$ cat src/rtl/microcode_sequencer.sv
// microcode_sequencer: fetches instructions, dispatches into microcode and steps the ROM emitting datapath control
// Ports: clk/rst (sync active-high); fetch_req/fetch_ready/fetch_data fetch handshake; instruction to decoder,
// dispatch_addr back from decoder; rom_addr/rom_data synchronous microcode ROM; mem_ready completes mem_wait steps;
// cond selects conditional micro-jumps; control/control_valid datapath drive; stall, instr_done, retired status.
module microcode_sequencer #(
  parameter int CTRL_W = 23,
  parameter int UPC_W  = 6
) (
  input  logic              clk,
  input  logic              rst,
  output logic              fetch_req,
  input  logic              fetch_ready,
  input  logic [31:0]       fetch_data,
  output logic [31:0]       instruction,
  input  logic [UPC_W-1:0]  dispatch_addr,
  output logic [UPC_W-1:0]  rom_addr,
  input  logic [31:0]       rom_data,
  input  logic              mem_ready,
  input  logic              cond,
  output logic [CTRL_W-1:0] control,
  output logic              control_valid,
  output logic              stall,
  output logic              instr_done,
  output logic [31:0]       retired
);
  typedef enum logic [1:0] {FETCH, DECODE, EXEC} state_t;
  state_t state, state_nx;
  logic [UPC_W-1:0] upc, upc_inc, target;
  logic [1:0] seq;
  logic ex, fin;
  // rom_addr always carries next cycle's upc, so the upc register simply follows it
  always_comb begin
    seq = rom_data[31:30];
    ex = (state == EXEC) && !rst;
    upc_inc = upc + 1'b1;
    target = (seq == 2'b01 || (seq == 2'b11 && cond)) ? rom_data[24 +: UPC_W] : (seq == 2'b10 ? upc : upc_inc);
    stall = ex & rom_data[23] & ~mem_ready;
    fin = ex & ~stall & (seq == 2'b10);
    instr_done = fin;
    control_valid = ex;
    control = ex ? rom_data[CTRL_W-1:0] : '0;
    fetch_req = (state == FETCH) && !rst;
    rom_addr = rst ? '0 : (state == DECODE) ? dispatch_addr : (ex && !stall) ? target : upc;
    state_nx = (fetch_req && fetch_ready) ? DECODE : (state == DECODE) ? EXEC : fin ? FETCH : state;
  end
  always_ff @(posedge clk) begin
    if (rst) begin
      state <= FETCH;
      upc <= '0;
      instruction <= '0;
      retired <= '0;
    end else begin
      state <= state_nx;
      upc <= rom_addr;
      if (fetch_req && fetch_ready) instruction <= fetch_data;
      retired <= retired + {31'b0, fin};
    end
  end
endmodule

$ cat config.mk
export PLATFORM = asap7
export DESIGN_NAME = microcode_sequencer
export DESIGN_NICKNAME = d
export VERILOG_FILES = /design/src/rtl/microcode_sequencer.sv
export SDC_FILE = /design/constraint.sdc
export NUM_CORES = 1
export LEC_CHECK = 0
export BUFFER_PORTS_ARGS = -buffer_cell BUFx2_ASAP7_75t_R
export CAP_MARGIN = 25
export CELL_PAD_IN_SITES_DETAIL_PLACEMENT = 1
export CELL_PAD_IN_SITES_GLOBAL_PLACEMENT = 1
export CORE_ASPECT_RATIO = 1.4
export CORE_MARGIN = 1
export CORE_UTILIZATION = 38
export CORNER = BC
export CTS_BUF_LIST = BUFx4_ASAP7_75t_R
export CTS_CLUSTER_SIZE = 14
export DETAILED_ROUTE_END_ITERATION = 6
export PLACE_DENSITY_LB_ADDON = 0.1
export SYNTH_ARGS = -nofsm -noshare
export SYNTH_HDL_FRONTEND = slang
export SYNTH_SLANG_ARGS = --single-unit
$ cat constraint.sdc
# times in ps, capacitances in fF
create_clock -name clk -period 260 [get_ports clk]
set_input_delay 26 -clock clk [delete_from_list [all_inputs] [get_ports clk]]
set_output_delay 26 -clock clk [all_outputs]
set_load 1 [all_outputs]
# After elaboration in Yosys (flattened, before gate mapping)
# Index checks and enable logic that the tools add are counted.
# word_totals
ff_bits	72
input_bits	75
out_inout_bits	97
wordCells	39
# classes
addsub	2
n_eq_ne	5
mux	9
bitwise	6
n_reduce_logical	12
# op_table
cell	count
32-bit by 1-bit adder with 32-bit output	1
6-bit 2-to-1 mux	5
23-bit 2-to-1 mux	1
6-bit by 1-bit adder with 6-bit output, second input constant	1
2-bit equality test, second input constant	3
1-bit logical AND	5
1-bit AND	4
2-bit by 1-bit equality test with 1-bit output, second input constant	2
2-bit 2-to-1 mux	2
3-bit nonzero test	1
1-bit logical NOT	2
2-bit logical NOT	1
1-bit NOT	2
2-bit nonzero test	1
2-bit OR reduction	1
1-bit logical OR	1
1-bit 2-to-1 mux	1

# Longest topological paths before layout
# Gate-level depths: netlist of run 1.
# logic_depth
word_depth	10
mapped_depth	7

# Least setup slack after synthesis of run 1
# Ideal clock, no wire load.
# synth_path
path_type	reg2reg
start	register retired[0]
end	register retired[16]
arrival_time_ps	216.5
required_time_ps	245.1
path_slack_ps	28.6
path_stages_with_launch	7
path_buffers	0
synth_period_minus_slack_ps	231.4
path_cell_list	DFFHQNx1 -> OR4x1 -> OR4x1 -> OR5x1 -> OR4x1 -> XNOR2x1 -> AND2x4
# synth_between
elab_chain_len	1
# synth_lines
item	line	source
start: declaration	24	output logic [31:0] retired
start signal: assignment	56	retired <= retired + {31'b0, fin};
32-bit by 1-bit adder with 32-bit output	56	
# Every way passes these cells.
# A chain may end at the register's enable or synchronous reset.

# Worst setup path in the final report of run 1
# layout_path
start	register upc[1]
end	output port rom_addr[5]
# layout_between
elab_chain_len	6
# layout_lines
item	line	source
start: declaration	28	logic [UPC_W-1:0] upc, upc_inc, target;
start signal: assignment	54	upc <= rom_addr;
6-bit by 1-bit adder with 6-bit output	35	upc_inc = upc + 1'b1;
6-bit 2-to-1 mux (2 in series)	36	target = (seq == 2'b01 || (seq == 2'b11 && cond)) ? rom_data[24 +: UPC_W] : (seq == 2'b10 ? upc : upc_inc);
6-bit 2-to-1 mux (3 in series)	43	rom_addr = rst ? '0 : (state == DECODE) ? dispatch_addr : (ex && !stall) ? target : upc;
end: declaration	16	output logic [UPC_W-1:0] rom_addr,
# Every way passes these cells.

==> results of run 1 <==
## synth_stat cells, drive strengths merged
library cell	instances	area [um^2]
OA211	46	5.37
AO211	1	0.233
OR5	8	0.933
AO221	3	0.437
AND2	41	3.70
NOR2	6	0.525
OR4	15	1.55
AND4	3	0.306
XNOR2	19	3.18
NAND2	14	1.22
INV	77	3.37
OA21	13	1.33
OR3	20	1.76
AND3	15	1.31
OR2	8	0.700
OAI21	7	0.816
OA22	1	0.146
AOI21	2	0.233
DFFHQN	72	21.0
AO21	36	3.15
BUF	22	1.60
## final timing paths
check,to,cells past startpoint
max,rom_addr[5],7
max reg2reg,retired[24]$_SDFF_PP0_,6
min,retired[1]$_SDFF_PP0_,3
min reg2reg,retired[31]$_SDFF_PP0_,2
## layer usage
layer,up-vias,wire length [um]
M3,238,754
M6,0,0
M2,2451,493
M5,0,119
M1,1855,-
M4,124,87
M7,-,0
## worst max-delay path, cell delays in order, from the launching register on
cell and delay (ps):
DFFHQNx1 42, NOR2x1 14, OA211x2 26, NAND2x1 11, OR3x1 21, OA211x2 26, OA211x2 22, BUFx2 14
## repair_timing
action | in CTS | in global routing
pin swaps | 0 | 1
setup buffers | 2 | 2
setup endpoints to repair | 3 | 1
hold buffers | 36 | 0
hold endpoints to repair | 37 | 0
gates resized for setup | 1 | 0
## flip-flops by register name, summed over array words and instances (netlist names)
signal,cells
retired,32
upc,6
instruction,32
state,2
## power breakdown
group / leakage, nW / internal (mW) / switching [mW]
sequential: 11.8 / 0.438 / 0.00577
clock: 1.15 / 0.107 / 0.169
combinational: 33.1 / 0.0942 / 0.0721
## layout make-up
| cell class | instances | area share, % |
|---|---|---|
| well taps | 102 | 4.11 |
| inverters | 77 | 4.67 |
| repair buffers | 222 | 22.7 |
| flip-flops and latches | 72 | 29.0 |
| clock buffers | 10 | 1.41 |
| multi-input cells | 258 | 37.2 |
| clock inverters | 6 | 1.01 |
## cells by family (layout without fill, tap and decap cells)
kind of cell,after synthesis,in the layout,share of synthesized area [%]
simple gates,130,130,22.7
compound gates,109,109,22.1
xor+xnor,19,19,6.01
flops,72,72,39.7
buf+inv,99,315,9.40
## through the flow
step                instance area, um^2  util (%)  setup WS [ps]  total power, mW
finish                             72.4      52.9           9.00            0.885
CTS                                72.2      52.8           5.34            0.890
global placement                   67.8      49.5           23.5            0.611
detailed placement                 67.8      49.5           21.6            0.612
global route                       72.4      52.9          0.850            0.910
floorplan                          52.9         -           28.6            0.556
## cell usage in the layout, fill, tap and decap left out, types with 8 or more instances in the layout
cell type,instances
OR3x1,19
AND3x1,15
BUFx3,15
OR5x1,8
OA211x2,46
OR2x2,8
DFFHQNx1,72
XNOR2x1,9
XNOR2x2,10
OR4x1,14
NAND2x1,14
AND2x2,39
BUFx4,10
AO21x1,36
BUFx2,207
OA21x2,13
INVx1,76
==> metrics.md, run 1 <==
| Metric | Value |
|---|---|
| Tot GR Track Use | `9.34%` |
| Synthesized area | `52.9 um^2` |
| Static leakage | `about 46 nW` |
| DR vias | `4668` |
| Vias in the first global route | `about 4900` |
| Share of cells above drive strength 1 | `56.0%` |
| M3 usage | `between 20% and 30%` |
| Worst r2r src | `retired[7]$_SDFF_PP0_` |
| Area delta synth->final | `37.0%` |
| IO Pins | `around 170` |
| Hold Fails Final Rpt | `0` |
| Sum Neg Setup Slack | `0 ps` |
| Max frequency | `3980 MHz` |
| Routed len/inst | `1.95 um` |
| CP Launch Type | `flop` |
| Routing usage on M2 | `17.5%` |
| Cells after Synth | `429` |
| Nets | `715` |
| Num CTS Buffers | `9` |
| Area occupied by multi-input gates | `between 20 and 30 um^2` |
| Gpl congestion | `0.534` |
| Largest net degree at the start of global routing | `49` |
| WP data required | `between 200 and 250 ps` |
| First-pass GRT wire length | `between 2000 and 2500 um` |
| Final worst path period need | `251 ps` |
| Initial core utilization | `38.6%` |
| Worst hold path class | `in2reg` |
| Register Area | `21.0 um^2` |
| IO Port Bufs | `171` |
| Final setup fails | `0` |
| CP Max Fanout | `3` |
| Die area | `191 um^2` |
| Arr. time, crit path | `225 ps` |
| Root Buffer | `BUFx4` |
| # DRC | `0` |
| Clock sink count | `between 70 and 80` |
| Grt M4 use | `around 2.5%` |
| Ys Warns | `1` |
| Aggregate routed wire length | `1450 um` |
| Sequential share of the synthesized area | `39.7%` |
| Pwr Density | `12200 nW/um^2` |
| Reg clk slew, reported paths | `~19 ps` |
| Non-Filler Instances | `roughly 750` |
| DR vias/cell | `6.25` |
| Number of fillers in the final layout | `1090` |
| Peak supply drop | `0.00372 V` |
| Inserted Diodes | `0` |
| Core Rows | `51` |
| CTS tree | `done` |
| Relative slew slack | `68.2%` |
| Placed cells | `692` |
| Initial drt markers | `96` |
| Post-Syn Nets | `504` |
| CORE AREA | `between 100 and 150 um^2` |
| Pre-Repair DR Iteration Count | `3` |
| GRT overflow | `0` |
| Die width | `12.0 um` |
| Antenna viol nets, final | `0` |
| Worst-Skew Late Latency | `roughly 48 ps` |
| Setup crit start | `upc[1]$_SDFF_PP0_` |
| RSZ-0062 raised after global routing | `false` |
| Post-route clock period utilization | `96.5%` |
| H-tree levels | `3` |
| GRT Max-Usage Layer | `M3` |
| Max Cap Viol | `0` |
| Worst reg2reg setup slack | `24 ps` |
| Synth Area per Inst | `0.123 um^2` |
| Crit end category | `output pin` |
| Worst Skew | `~3.4 ps` |
| Yosys reg bits | `72` |
| Status | `finished clean` |
| Final Slew Violations | `0` |
| Die Ht | `16.0 um` |
| CTS max path bufs | `2` |
| Worst Tran Pin Value | `102 ps` |
| Critical path class | `reg2out` |
| Yosys cell types | `25` |
| HPWL Detailed | `1090 um` |
| Worst hold slack | `2.79 ps` |
| Hold path start | `rst` |
Power figures use the tool's default switching activity.
==> inputs of run 2 (changes only) <==
- CTS_CLUSTER_SIZE: 14 -> unset
- PLACE_DENSITY: unset -> 0.85
- PLACE_DENSITY_LB_ADDON: 0.1 -> unset
==> run 2 against run 1 <==
  * Routed wire length up 3.0%
  * Critical path depth unchanged
  * Non-clock buffer count down 3
  * First-iteration DRC count up 56%
  * Die area unchanged
  * Clock skew down 0.55 ps
  * Sequential power about the same
  * Sequential cell count unchanged
==> metrics.md, run 2 (synthesized netlist as in run 1, its figures left out) <==
| Metric | Value |
|---|---|
| WP data required | `234 ps (about the same)` |
| Wl on M2 | `512 um (+3.9%)` |
| Initial drt markers | `150 (+56%)` |
| H-tree levels | `3 (unchanged)` |
| IO Pins | `172 (unchanged)` |
| Post-route clock period utilization | `96.5% (about the same)` |
| CTS tree | `done` |
| Routing usage on M2 | `18.9% (+1.4 points)` |
| M3 wire length | `753 um (-0.13%)` |
| DR vias/cell | `6.28 (+0.47%)` |
| Max frequency | `3980 MHz (about the same)` |
| Final Slew Violations | `0 (unchanged)` |
| Num CTS Buffers | `9 (unchanged)` |
| Critical path class | `reg2out` |
| Final setup fails | `0 (unchanged)` |
| Routed M4 length | `132 um (+52%)` |
| Static leakage | `45.8 nW (-0.61%)` |
| Core Rows | `51 (unchanged)` |
| RSZ-0062 raised after global routing | `false` |
| Non-Filler Instances | `743 (-0.54%)` |
| IO Port Bufs | `171 (unchanged)` |
| Nets | `712 (-0.42%)` |
| Critical-path top delay cell | `DFFHQNx1` |
| Antenna viol nets, final | `0 (unchanged)` |
| Relative slew slack | `72.0% (+3.9 points)` |
| Arr. time, crit path | `225 ps (about the same)` |
| Area delta synth->final | `35.8%` |
| Inserted Diodes | `0 (unchanged)` |
| GRT Max-Usage Layer | `M3` |
| DR vias | `4665 (-0.064%)` |
| Vias in the first global route | `4820 (-2.1%)` |
| Peak supply drop | `0.00335 V (-10%)` |
| M3 usage | `20.3% (-0.18 points)` |
| Worst-Skew Late Latency | `46 ps (about the same)` |
| CTS max path bufs | `2 (unchanged)` |
| Routed len/inst | `2.01 um (+3.5%)` |
| Clock sink count | `72 (unchanged)` |
| Root Buffer | `BUFx4` |
| Status | `finished clean` |
| Biggest regs | `instruction x32, retired x32, upc x6` |
| Max Cap Viol | `0 (unchanged)` |
| Total power | `848 uW (-4.2%)` |
| GRT overflow | `0 (unchanged)` |
| Aggregate routed wire length | `1500 um (+3.0%)` |
| Worst hold path class | `in2reg` |
| Worst Skew | `2.83 ps (-0.548 ps)` |
| CP delay by family, top | `compound AO/OA/AOI/OAI gates` |
| CORE AREA | `137 um^2 (unchanged)` |
| Critical path buffers and inverters | `1 (unchanged)` |
| HPWL Detailed | `1120 um (+1.9%)` |
| Share of cells above drive strength 1 | `55.9% (-0.12 points)` |
| Die width | `12.0 um (unchanged)` |
| DP Area | `67.5 um^2 (-0.30%)` |
| Pwr Density | `11800 nW/um^2 (-3.4%)` |
| Tot GR Track Use | `9.54% (+0.19 points)` |
| Most common cell after layout, fill and taps aside | `BUFx2` |
| Hold Fails Final Rpt | `0 (unchanged)` |
| Die area | `191 um^2 (unchanged)` |
| First-pass GRT wire length | `2330 um (+2.7%)` |
| Grt M4 use | `2.81% (+0.28 points)` |
| Reg clk slew, reported paths | `17 ps (-2 ps)` |
| Worst path max stage delay | `42 ps (about the same)` |
| Die Ht | `16.0 um (unchanged)` |
| Sum Neg Setup Slack | `0 ps (unchanged)` |
| # DRC | `0 (unchanged)` |
| CP Cell Sequence | `NOR2x1 -> OA211x2 -> NAND2x1 -> OR3x1 -> OA211x2 -> OA211x2 -> BUFx2` |
| Post-Layout Inst Area | `71.8 um^2 (-0.85%)` |
| Initial core utilization | `38.6% (unchanged)` |
| Placed cells | `689 (-0.43%)` |
| Commonest cells after routing, fill and taps aside | `207 x BUFx2, 76 x INVx1, 72 x DFFHQNx1` |
| CP dominant cell by count | `OA211x2` |
| Crit end category | `output pin` |
| Worst Tran Pin Value | `89.5 ps (-12.4 ps)` |
| Worst hold slack | `5.71 ps (+2.92 ps)` |
| CP Launch Type | `flop` |
| Gpl congestion | `0.546 (+2.4%)` |
| Final worst path period need | `251 ps (-0.0587 ps)` |
| CP Max Fanout | `3 (unchanged)` |
| Largest net degree at the start of global routing | `55 (+12%)` |
| Pre-Repair DR Iteration Count | `4 (+1)` |
==> run 2: per-layer routing <==
layer	up-vias	part of all wire [%]
M1	1849	-
M2	2440	34
M3	269	50
M4	107	8.8
M5	0	6.6
M6	0	0
M7	-	0
==> run 2: worst reg2reg max path: cells and delay by family (launching register included) <==
family / cells / stage delay, ps
xor gates and xnor gates: 1 / 12
DFF: 1 / 48
and+or+nand+nor: 5 / 168
==> run 2: final timing paths <==
check,from,end,slack [ps],cells past startpoint
max,upc[1]$_SDFF_PP0_,rom_addr[5],9,7
min,rst,retired[1]$_SDFF_PP0_,6,3
max reg2reg,retired[9]$_SDFF_PP0_,retired[24]$_SDFF_PP0_,25,6
min reg2reg,retired[31]$_SDFF_PP0_,retired[31]$_SDFF_PP0_,50,2
==> run 2: power by group <==
group,total (mW),leakage (nW),internal [mW],switching [mW]
registers,0.445,11.8,0.439,0.00642
clock network,0.236,0.897,0.0907,0.145
logic,0.166,33.1,0.0932,0.0729
==> run 2: what timing repair did <==
| item | in CTS | in global routing |
|---|---|---|
| pin swaps | 0 | 1 |
| hold endpoints to repair | 36 | 1 |
| resized for setup | 1 | 1 |
| hold buffers | 35 | 1 |
| setup buffers | 0 | 3 |
| endpoints found under the setup margin | 1 | 3 |
==> run 2: stage by stage <==
step / util, % / worst slack, ps
after floorplan: - / 28.6
after global placement: 49.4 / 26.3
after detailed placement: 49.4 / 22.1
after CTS: 52.2 / 1.22
after global routing: 52.5 / 1.70
final: 52.5 / 9.05
==> run 2: layout make-up <==
class	count	area, um^2
fillers	1075	65.0
multi-input cells	258	27.0
flip-flops and latches	72	21.0
repair buffers	219	16.2
inverters	77	3.38
well taps	102	2.97
clock buffers	9	0.919
clock inverters	6	0.365
==> inputs of run 3 (changes only) <==
- ABC_AREA: unset -> 1
- CORE_UTILIZATION: 38 -> 40
==> run 3 against run 2 <==
  * Final cell count is 11% higher
  * Hold slack worse by 1.7 ps
  * Area after synthesis is 17% higher
  * Clock power rose by 13%
  * Count of clock-buffer cells in the layout unchanged
  * Via count grew 7.3%
  * Register-to-register slack improved by 25 ps
  * Worst setup slack improved by 3.5 ps
  * Clock skew grew 0.28 ps
  * Core utilization increased by 0.36 points
  * Sequential cell count stayed put
  * Critical path type unchanged
==> metrics.md, run 3 <==
| Metric | Value |
|---|---|
| Yosys cell types | `29 (+16%)` |
| RSZ-0062 raised after global routing | `false` |
| Final setup fails | `0 (unchanged)` |
| Area delta synth->final | `30.5%` |
| Relative slew slack | `77.6% (+5.5 points)` |
| Synthesized area | `61.8 um^2 (+17%)` |
| First-pass GRT wire length | `2600 um (+12%)` |
| Nets | `790 (+11%)` |
| Aggregate routed wire length | `1660 um (+11%)` |
| CTS max path bufs | `2 (unchanged)` |
| Largest net degree at the start of global routing | `44 (-20%)` |
| IO Pins | `172 (unchanged)` |
| Total power | `882 uW (+4.0%)` |
| Initial drt markers | `116 (-23%)` |
| CORE AREA | `153 um^2 (+12%)` |
| Share of cells above drive strength 1 | `49.9% (-6.0 points)` |
| Tot GR Track Use | `9.71% (+0.17 points)` |
| Pwr Density | `10900 nW/um^2 (-7.4%)` |
| Post-synth top area cell | `DFFHQNx1` |
| Routed len/inst | `2.01 um (-0.37%)` |
| Post-Syn Nets | `586 (+16%)` |
| Ys Warns | `1 (unchanged)` |
| Xor-xnor portion of the synthesized cell area | `2.62% (-3.4 points)` |
| CP Max Fanout | `9 (+6)` |
| Hold path start | `dispatch_addr[3]` |
| Die width | `12.5 um (+4.5%)` |
| Worst-Skew Late Latency | `48 ps (+2 ps)` |
| Synth top area share | `34.0% (-5.8 points)` |
| Peak supply drop | `0.00470 V (+40%)` |
| Die Ht | `16.7 um (+4.7%)` |
| Post-route clock period utilization | `95.2% (-1.4 points)` |
| Worst Tran Pin Value | `71.8 ps (-17.7 ps)` |
| Final Slew Violations | `0 (unchanged)` |
| Reg clk slew, reported paths | `19 ps (+2 ps)` |
| Root Buffer | `BUFx4` |
| Hold Fails Final Rpt | `0 (unchanged)` |
| Worst R2R Path Depth | `7 (+1)` |
| Initial core utilization | `40.5% (+1.8 points)` |
| Commonest cells after routing, fill and taps aside | `205 x BUFx2, 89 x INVx1, 70 x DFFHQNx1` |
| WP data required | `234 ps (about the same)` |
| Crit end category | `output pin` |
| Worst r2r src | `retired[3]$_SDFF_PP0_` |
| Vias in the first global route | `5430 (+13%)` |
| Post-synth top cells | `90 x INVx1, 72 x DFFHQNx1, 54 x NAND2x1` |
| Core Rows | `54 (+5.9%)` |
| Top FF cell, synth | `DFFHQNx1` |
| Worst hold path class | `in2reg` |
| Critical path class | `reg2out` |
| Ys async rst share | `0% (unchanged)` |
| IO Port Bufs | `171 (unchanged)` |
| Max Cap Viol | `0 (unchanged)` |
| # DRC | `0 (unchanged)` |
| CTS tree | `done` |
| Max frequency | `4040 MHz (+1.4%)` |
| Status | `finished clean` |
| Hold EP | `upc[3]$_SDFF_PP0_` |
| Yosys reg bits | `72 (unchanged)` |
| DR vias | `5007 (+7.3%)` |
| Gpl congestion | `0.527 (-3.6%)` |
| R2r endpoint | `retired[23]$_SDFF_PP0_` |
| Synth Area per Inst | `0.121 um^2 (-1.8%)` |
| DR vias/cell | `6.05 (-3.7%)` |
| Pre-Repair DR Iteration Count | `3 (-1)` |
| Largest family of logic cells by synthesized area | `simple AND/OR/NAND/NOR gates` |
| Top cells by area, synth | `DFFHQNx1 34%, NAND2x1 7.6%, INVx1 6.4%, NOR2x1 6.2%, OA211x2 6.0%` |
| Final worst path period need | `247 ps (-3.53 ps)` |
| Adder-Cell Fraction of Synth Area | `0% (unchanged)` |
| Fraction of the mapped netlist area in simple logic gates | `34.5% (+12 points)` |
| Worst Skew | `3.11 ps (+0.282 ps)` |
| Antenna viol nets, final | `0 (unchanged)` |
| Compound-Gate Fraction of Synth Area | `19.5% (-2.6 points)` |
| Count leader, synth | `INVx1` |
| Die area | `209 um^2 (+9.4%)` |
| Biggest regs | `instruction x32, retired x32, upc x6` |
| GRT overflow | `0 (unchanged)` |
| H-tree levels | `3 (unchanged)` |
| Clock sink count | `72 (unchanged)` |
| Hold depth | `3 (unchanged)` |
| HPWL Detailed | `1320 um (+18%)` |
| Cells after Synth | `511 (+19%)` |
| Arr. time, crit path | `221 ps (-4 ps)` |
| Sum Neg Setup Slack | `0 ps (unchanged)` |
| Sequential share of the synthesized area | `34.0% (-5.8 points)` |
| Static leakage | `49.2 nW (+7.5%)` |
| Inserted Diodes | `0 (unchanged)` |
| Num CTS Buffers | `9 (unchanged)` |
| CP Launch Type | `flop` |
| Most common cell after layout, fill and taps aside | `BUFx2` |
| Number of fillers in the final layout | `1173 (+9.1%)` |
| Worst reg2reg setup slack | `50 ps (+25 ps)` |
run 3: critical path, cell delays in order, from the launching register on:
cell      delay (ps)
DFFHQNx2          46
INVx2             13
NOR3x2            16
NAND2x2           16
INVx2             17
OAI21x1            9
AO21x1            15
OAI21x1           10
OA21x2            18
BUFx2             14
run 3: power breakdown:
part | leakage (nW) | switching (mW) | internal [mW]
logic | 36.3 | 0.0728 | 0.0887
registers | 11.9 | 0.0138 | 0.439
clock network | 1.09 | 0.169 | 0.0984
total | 49.2 | 0.256 | 0.626
run 3: area by class of cell:
cell class / instances / area, um^2 / share of cell area [%]
tap: 108 / 3.15 / 3.90
inverter: 97 / 4.37 / 5.42
timing repair buffer: 211 / 15.5 / 19.2
clock inverter: 7 / 0.569 / 0.705
multi-input combinational: 324 / 35.1 / 43.5
clock buffer: 9 / 0.919 / 1.14
sequential: 72 / 21.0 / 26.1
run 3: metrics by stage:
stage	area [um^2]	utilization [%]	hold WS, ps	setup WS, ps	cells
after floorplan	61.8	-	31.2	58.0	511
after global placement	76.5	50.1	43.8	46.9	777
after detailed placement	76.5	50.1	44.0	44.2	777
after CTS	80.6	52.8	3.03	3.89	828
after global routing	80.7	52.8	2.36	1.50	828
final	80.7	52.8	4.03	12.6	828
run 3: timing repair:
item	in CTS	in global routing
hold endpoints to repair	35	0
setup buffers	1	0
setup endpoints to repair	5	3
gates resized for setup	2	2
hold buffers	34	0
run 3: logic make-up (layout without fill, tap and decap cells):
family | count (synthesis) | in the layout
xor gates and xnor gates | 10 | 10
AOI/OAI and AO/OA | 110 | 110
DFF | 72 | 72
buffers and inverters | 115 | 324
and+or+nand+nor | 204 | 204
run 3: worst max path at each step:
stage / startpoint / to / slack [ps] / cells after the start
4_1_cts: state[1]$_SDFFE_PP0P_ / rom_addr[0] / 4 / 8
5_1_grt: state[0]$_SDFFE_PP0P_ / rom_addr[0] / 1 / 9
3_5_place_dp: state[0]$_SDFFE_PP0P_ / rom_addr[0] / 44 / 9
6_report: state[0]$_SDFFE_PP0P_ / rom_addr[0] / 13 / 9
2_1_floorplan: state[0]$_SDFFE_PP0P_ / retired[11]$_SDFF_PP0_ / 58 / 7
3_3_place_gp: state[0]$_SDFFE_PP0P_ / rom_addr[0] / 47 / 9
run 3: layer usage:
layer / track usage, % / wire, um / share of wire (%)
M2: 18.2 / 556 / 33
M3: 22.4 / 900 / 54
M4: 2.54 / 122 / 7.3
M5: 3.39 / 82 / 4.9
M6: 0 / 0 / 0
M7: 0 / 0 / 0
